`src/rtl/mips_pkg.sv`:
```
// Shared widths and types for the MIPS register file slice.
package mips_pkg;
  localparam int DATA_W_DEF = 32;
  localparam int ADDR_W_DEF = 5;

  typedef logic [DATA_W_DEF-1:0] word_t;
  typedef logic [ADDR_W_DEF-1:0] reg_addr_t;

  localparam reg_addr_t REG_ZERO = '0;
endpackage

```
`src/rtl/regfile_scoreboard.sv`:
```
// Pending-write scoreboard: one busy bit per register with set (reserve) and clear (commit).
// Lookups see this cycle's clear but not this cycle's set.
module regfile_scoreboard
  import mips_pkg::*;
#(
  parameter int ADDR_W   = ADDR_W_DEF,
  parameter int NUM_RD   = 2,
  parameter int ZERO_REG = 1
) (
  input  logic                     clk,
  input  logic                     reset,
  input  logic                     set_en,
  input  logic [ADDR_W-1:0]        set_addr,
  input  logic                     clr_en,
  input  logic [ADDR_W-1:0]        clr_addr,
  input  logic [NUM_RD*ADDR_W-1:0] lk_addr,
  output logic [NUM_RD-1:0]        lk_busy
);
  localparam int DEPTH = 1 << ADDR_W;

  logic [DEPTH-1:0] busy;
  logic [DEPTH-1:0] busy_nxt;

  // Set is applied after clear so a same-cycle reservation (newer producer) wins.
  always_comb begin
    busy_nxt = busy;
    if (clr_en) busy_nxt[clr_addr] = 1'b0;
    if (set_en) busy_nxt[set_addr] = 1'b1;
    if (ZERO_REG != 0) busy_nxt[0] = 1'b0;
  end

  always_ff @(posedge clk) begin
    if (reset) busy <= '0;
    else       busy <= busy_nxt;
  end

  for (genvar p = 0; p < NUM_RD; p++) begin : g_lk
    logic [ADDR_W-1:0] a;
    logic              is_zero;
    assign a       = lk_addr[p*ADDR_W +: ADDR_W];
    assign is_zero = (ZERO_REG != 0) && (a == ADDR_W'(REG_ZERO));
    assign lk_busy[p] = busy[a] & ~(clr_en && (clr_addr == a)) & ~is_zero;
  end
endmodule

```
`src/rtl/mips_regfile_mp.sv`:
```
// Multi-read-port MIPS register file with registered reads, optional write bypass,
// hardwired r0 and a pending-write scoreboard for hazard detection.
module mips_regfile_mp
  import mips_pkg::*;
#(
  parameter int DATA_W   = DATA_W_DEF,
  parameter int ADDR_W   = ADDR_W_DEF,
  parameter int NUM_RD   = 2,
  parameter int ZERO_REG = 1,
  parameter int BYPASS   = 1
) (
  input  logic                     clk,
  input  logic                     reset,
  input  logic                     rd_req,
  input  logic [NUM_RD*ADDR_W-1:0] rd_addr,
  output logic [NUM_RD*DATA_W-1:0] rd_data,
  output logic [NUM_RD-1:0]        rd_busy,
  output logic                     rd_valid,
  input  logic                     wr_en,
  input  logic [ADDR_W-1:0]        wr_addr,
  input  logic [DATA_W-1:0]        wr_data,
  output logic                     wr_ack,
  input  logic                     rsv_en,
  input  logic [ADDR_W-1:0]        rsv_addr
);
  localparam int DEPTH = 1 << ADDR_W;

  logic [DATA_W-1:0] regs      [DEPTH];
  logic [DATA_W-1:0] rd_word   [NUM_RD];
  logic [DATA_W-1:0] rd_data_q [NUM_RD];
  logic [NUM_RD-1:0] lk_busy;
  logic [NUM_RD-1:0] rd_busy_q;
  logic              wr_zero;

  assign wr_zero = (ZERO_REG != 0) && (wr_addr == ADDR_W'(REG_ZERO));

  regfile_scoreboard #(
    .ADDR_W   (ADDR_W),
    .NUM_RD   (NUM_RD),
    .ZERO_REG (ZERO_REG)
  ) u_sb (
    .clk      (clk),
    .reset    (reset),
    .set_en   (rsv_en),
    .set_addr (rsv_addr),
    .clr_en   (wr_en),
    .clr_addr (wr_addr),
    .lk_addr  (rd_addr),
    .lk_busy  (lk_busy)
  );

  always_ff @(posedge clk) begin
    if (reset) begin
      for (int i = 0; i < DEPTH; i++) regs[i] <= '0;
    end else if (wr_en && !wr_zero) begin
      regs[wr_addr] <= wr_data;
    end
  end

  for (genvar p = 0; p < NUM_RD; p++) begin : g_rd
    logic [ADDR_W-1:0] a;
    assign a = rd_addr[p*ADDR_W +: ADDR_W];
    always_comb begin
      rd_word[p] = regs[a];
      if (BYPASS != 0 && wr_en && wr_addr == a) rd_word[p] = wr_data;
      if (ZERO_REG != 0 && a == ADDR_W'(REG_ZERO)) rd_word[p] = '0;
    end
    assign rd_data[p*DATA_W +: DATA_W] = rd_data_q[p];
  end

  // rd_valid is a one-cycle pulse qualifying rd_data/rd_busy for the rd_req of the
  // previous cycle; there is no backpressure, and the data holds until the next rd_req.
  always_ff @(posedge clk) begin
    if (reset) begin
      for (int p = 0; p < NUM_RD; p++) rd_data_q[p] <= '0;
      rd_busy_q <= '0;
      rd_valid  <= 1'b0;
      wr_ack    <= 1'b0;
    end else begin
      if (rd_req) begin
        for (int p = 0; p < NUM_RD; p++) rd_data_q[p] <= rd_word[p];
        rd_busy_q <= lk_busy;
      end
      rd_valid <= rd_req;
      wr_ack   <= wr_en;
    end
  end

  assign rd_busy = rd_busy_q;
endmodule

```
`config.mk`:
```
export PLATFORM = asap7
export DESIGN_NAME = mips_regfile_mp
export DESIGN_NICKNAME = d
export VERILOG_FILES = /design/src/rtl/mips_pkg.sv /design/src/rtl/regfile_scoreboard.sv /design/src/rtl/mips_regfile_mp.sv
export SDC_FILE = /design/constraint.sdc
export NUM_CORES = 2
export LEC_CHECK = 0
export ABC_CLOCK_PERIOD_IN_PS = 240
export BUFFER_PORTS_ARGS = -buffer_cell BUFx2_ASAP7_75t_R
export CAP_MARGIN = 20
export CORE_MARGIN = 1.5
export CORE_UTILIZATION = 55
export CORNER = BC
export CTS_CLUSTER_SIZE = 12
export DETAILED_ROUTE_END_ITERATION = 12
export MAX_ROUTING_LAYER = M5
export PLACE_DENSITY = 0.73
export SETUP_SLACK_MARGIN = 40.0
export SLEW_MARGIN = 15
export SYNTH_ARGS = -nofsm -noshare
export SYNTH_HDL_FRONTEND = slang
export SYNTH_HIERARCHICAL = 1
export SYNTH_MINIMUM_KEEP_SIZE = 0
export SYNTH_SLANG_ARGS = --single-unit
export TNS_END_PERCENT = 30
```
`constraint.sdc`:
```
# times in ps, capacitances in fF
create_clock -name clk -period 240 [get_ports clk]
set_input_delay 48 -clock clk [delete_from_list [all_inputs] [get_ports clk]]
set_output_delay 48 -clock clk [all_outputs]
set_load 0.5 [all_outputs]
```
==> results_dict.tcl <==
set metrics [dict create \
    clockPowerShare_pct 39.8 \
    area_growth_syn_to_layout_pct 9.71 \
    wl_um 30100 \
    arrival_ps 301 \
    rsz0062_at_grt "yes" \
    worstMarginPinSlew_ps 237 \
    min_path_cells 2 \
    critPathBufInv 1 \
    port_buffers 124 \
    drv_slew 0 \
    clock.fmax_mhz 4610 \
    dp_cells 8075 \
    clk_latency_ps 93 \
    rr_worst_depth 9 \
    slew_headroom_pct 26.0 \
    drtPass1Iterations 5 \
    outcome "completed" \
    p_leak_nw 739 \
    ir_drop_uv 9350 \
    grt_use_m3_pct 37.2 \
    pre_cts_slack_ps -50.9 \
    skew_ps 10.9 \
    hold_path_class "primary input to register" \
    yosys.area.top_type "DFFHQNx1" \
    end_kind "register" \
    crit_path_top_delay_cell "DFFHQNx1" \
    vias_per_cell 9.53 \
    grt_pass1_vias 65400 \
    path_common_cell "OA211x2" \
    final_cell_mix "DFFHQNx1 (1,091), OA21x2 (1,045), OAI21x1 (933)" \
    clock_sinks 1091 \
    grt.overflow.total 0 \
    cts_inserted_buffers 100 \
    switching_share_pct 26.5 \
    ys_types 40 \
    grt_usage_pct 23.0 \
    final_common_cell "DFFHQNx1" \
    remaining_drc_errors 0 \
    antenna_cells 0 \
    crit_type "register to register" \
    placement_rows 152 \
    dp_hpwl_um 21700 \
    top_level_ports 125 \
    fill_cells 8536 \
    p_comb_share_pct 16.7 \
    critPathTopFamily "compound AO/OA/AOI/OAI gates" \
    initial_utilization_pct 55.4 \
    grt_pass1_wl_um 42500 \
    die_w_um 44.3 \
    worst_slack_ps 22.9 \
    final_hold_viol_count 0 \
    layout-drive-gt1-share_pct 40.3 \
    power_mw 16.5 \
    top_usage_layer "M2" \
    critical_path.cell_chain "NAND2x1 > OA211x2 > OR3x1 > OA211x2 > OR3x1 > OA211x2 > INVx2 > NAND2x1 > OA211x2" \
    p_sw_mw 4.36 \
    nets 7917 \
    synth.top_cells.by_area "DFFHQNx1 (34%), OAI21x1 (12%), OA21x2 (11%)" \
    worst-path-stages 9 \
    slowest_delay_ps 46 \
    core-area_sq_mm 0.00169 \
    powerDensity_mw_per_mm2 16000 \
    required_ps 324 \
    cap_violations 0 \
    gp_congestion 0.727 \
    synthesis.area_sq_um 936 \
    drt_iter0_drc 2280 \
    setup.worst_path.start_class "register" \
    crit_fanout 3 \
    synth_top_cell_area_share_pct 34.0 \
    grt_util_m2_pct 41.1 \
    finalCritPeriodShare_pct 90.5 \
    syn_nets 7650 \
    cts_root_buf "BUFx8" \
    die_h_um 44.3 \
    layout_min_cycle_time_ps 217 \
    yosysSeqAreaShare_pct 34.0 \
    m4_usage_pct 4.35 \
    post_drt_wl_per_cell_um 3.65 \
    yosys_warnings 33 \
    layoutNonFillerInstCount 8246 \
    syn_area_per_cell_sq_um 0.123 \
    htree_levels 3 \
    ant_nets 0 \
    vias 78600 \
    clk_pin_slew_ps 10 \
    setup_viol 0 \
    pwr-share-seq_pct 43.6 \
    grt_start_max_net_pins 60 \
    cts_tree "done" \
    p_int_mw 12.1 \
    clockBufferDepth 3 \
    synth-seq-cells 1091 \
    postSynthCellCount 7593 \
    die_area_sq_mm 0.00196 \
]
[cell families after synthesis]
family / Yosys count / share of synthesized area (%)
compound gates: 3495 / 42.1
buf+inv: 1539 / 10.0
simple gates: 1456 / 13.7
flops: 1091 / 34.0
xor+xnor: 12 / 0.206
[stage by stage]
stage / setup TNS, ps / util [%] / hold slack [ps] / cell area, sq um
after global placement: -10077 / 58.4 / 45.1 / 987
after global routing: 0 / 60.7 / 4.02 / 1030
after CTS: 0 / 60.6 / 0.0143 / 1020
after detailed placement: -10573 / 58.4 / 45.7 / 987
final: 0 / 60.7 / 7.70 / 1030
after floorplan: -1.58 / - / 42.7 / 950
[worst reg2reg max path, stage by stage (launching register included)]
cell and delay (ps):
DFFHQNx1 46, NAND2x1 9, OA211x2 26, OR3x1 20, OA211x2 26, OR3x1 20
OA211x2 26, INVx2 6, NAND2x1 6, OA211x2 27
[layer usage]
layer,vias to the layer above,wire (um)
M7,-,0
M6,0,0
M5,0,883
M4,708,5000
M3,7339,14800
M2,43300,9450
M1,27300,-
[power by group through the flow]
stage,clock network [mW],logic (mW),registers [mW]
4_1_cts,6.50,2.68,7.17
5_1_grt,6.73,2.80,7.16
6_report,6.55,2.74,7.17
3_3_place_gp,0,2.62,7.36
3_5_place_dp,0,2.64,7.36
2_1_floorplan,0,2.06,7.34
[sequential cells by signal, indices dropped and copies added, names as in the netlist]
| name | cells |
|---|---|
| u_sb/busy | 31 |
| rd_data_q | 64 |
| rd_valid | 1 |
| rd_busy | 2 |
| regs | 992 |
| wr_ack | 1 |
[final cells by class]
class | count | area [sq um] | share of cell area, %
Multi-Input combinational cell | 4963 | 526 | 51.2
Sequential cell | 1091 | 318 | 31.0
Timing Repair Buffer | 1010 | 108 | 10.5
Clock buffer | 103 | 31.5 | 3.07
Inverter | 694 | 31.3 | 3.05
Tap cell | 381 | 11.1 | 1.08
Clock inverter | 4 | 1.28 | 0.125
[cell usage after synthesis (all sizes together)]
library cell and count:
AND2 150, AND3 126, AND4 3, AO21 387, AO211 4, AO22 110
AO221 110, AO222 34, AO31 6, AO32 82, AOI21 11, AOI211 28
AOI22 33, AOI221 16, BUF 845, DFFHQN 1091, INV 694, NAND2 660
NAND3 1, NOR2 57, NOR3 2, OA21 1045, OA211 686, OA222 2
OA31 5, OA33 2, OAI21 933, OAI22 1, OR2 20, OR3 411
OR4 17, OR5 9, XNOR2 4, XOR2 8
[final timing paths]
check | start | end | slack (ps)
setup / recovery | u_sb/busy[6] | rd_busy[1] | 23
hold / removal | wr_data[12] | regs[16][12] | 8
hold reg to reg | regs[21][27] | regs[21][27] | 46
setup reg to reg | u_sb/busy[6] | rd_busy[1] | 23
[what timing repair did]
action | 4_1_cts | 5_1_grt
resized for setup | 46 | 39
hold endpoints to repair | 158 | 0
pin swaps | 2 | 5
setup buffers | 10 | 11
endpoints found under the setup margin | 79 | 95
hold buffers | 42 | 0
gates cloned | 0 | 1
Note: power is estimated with default switching activity, not from simulation.
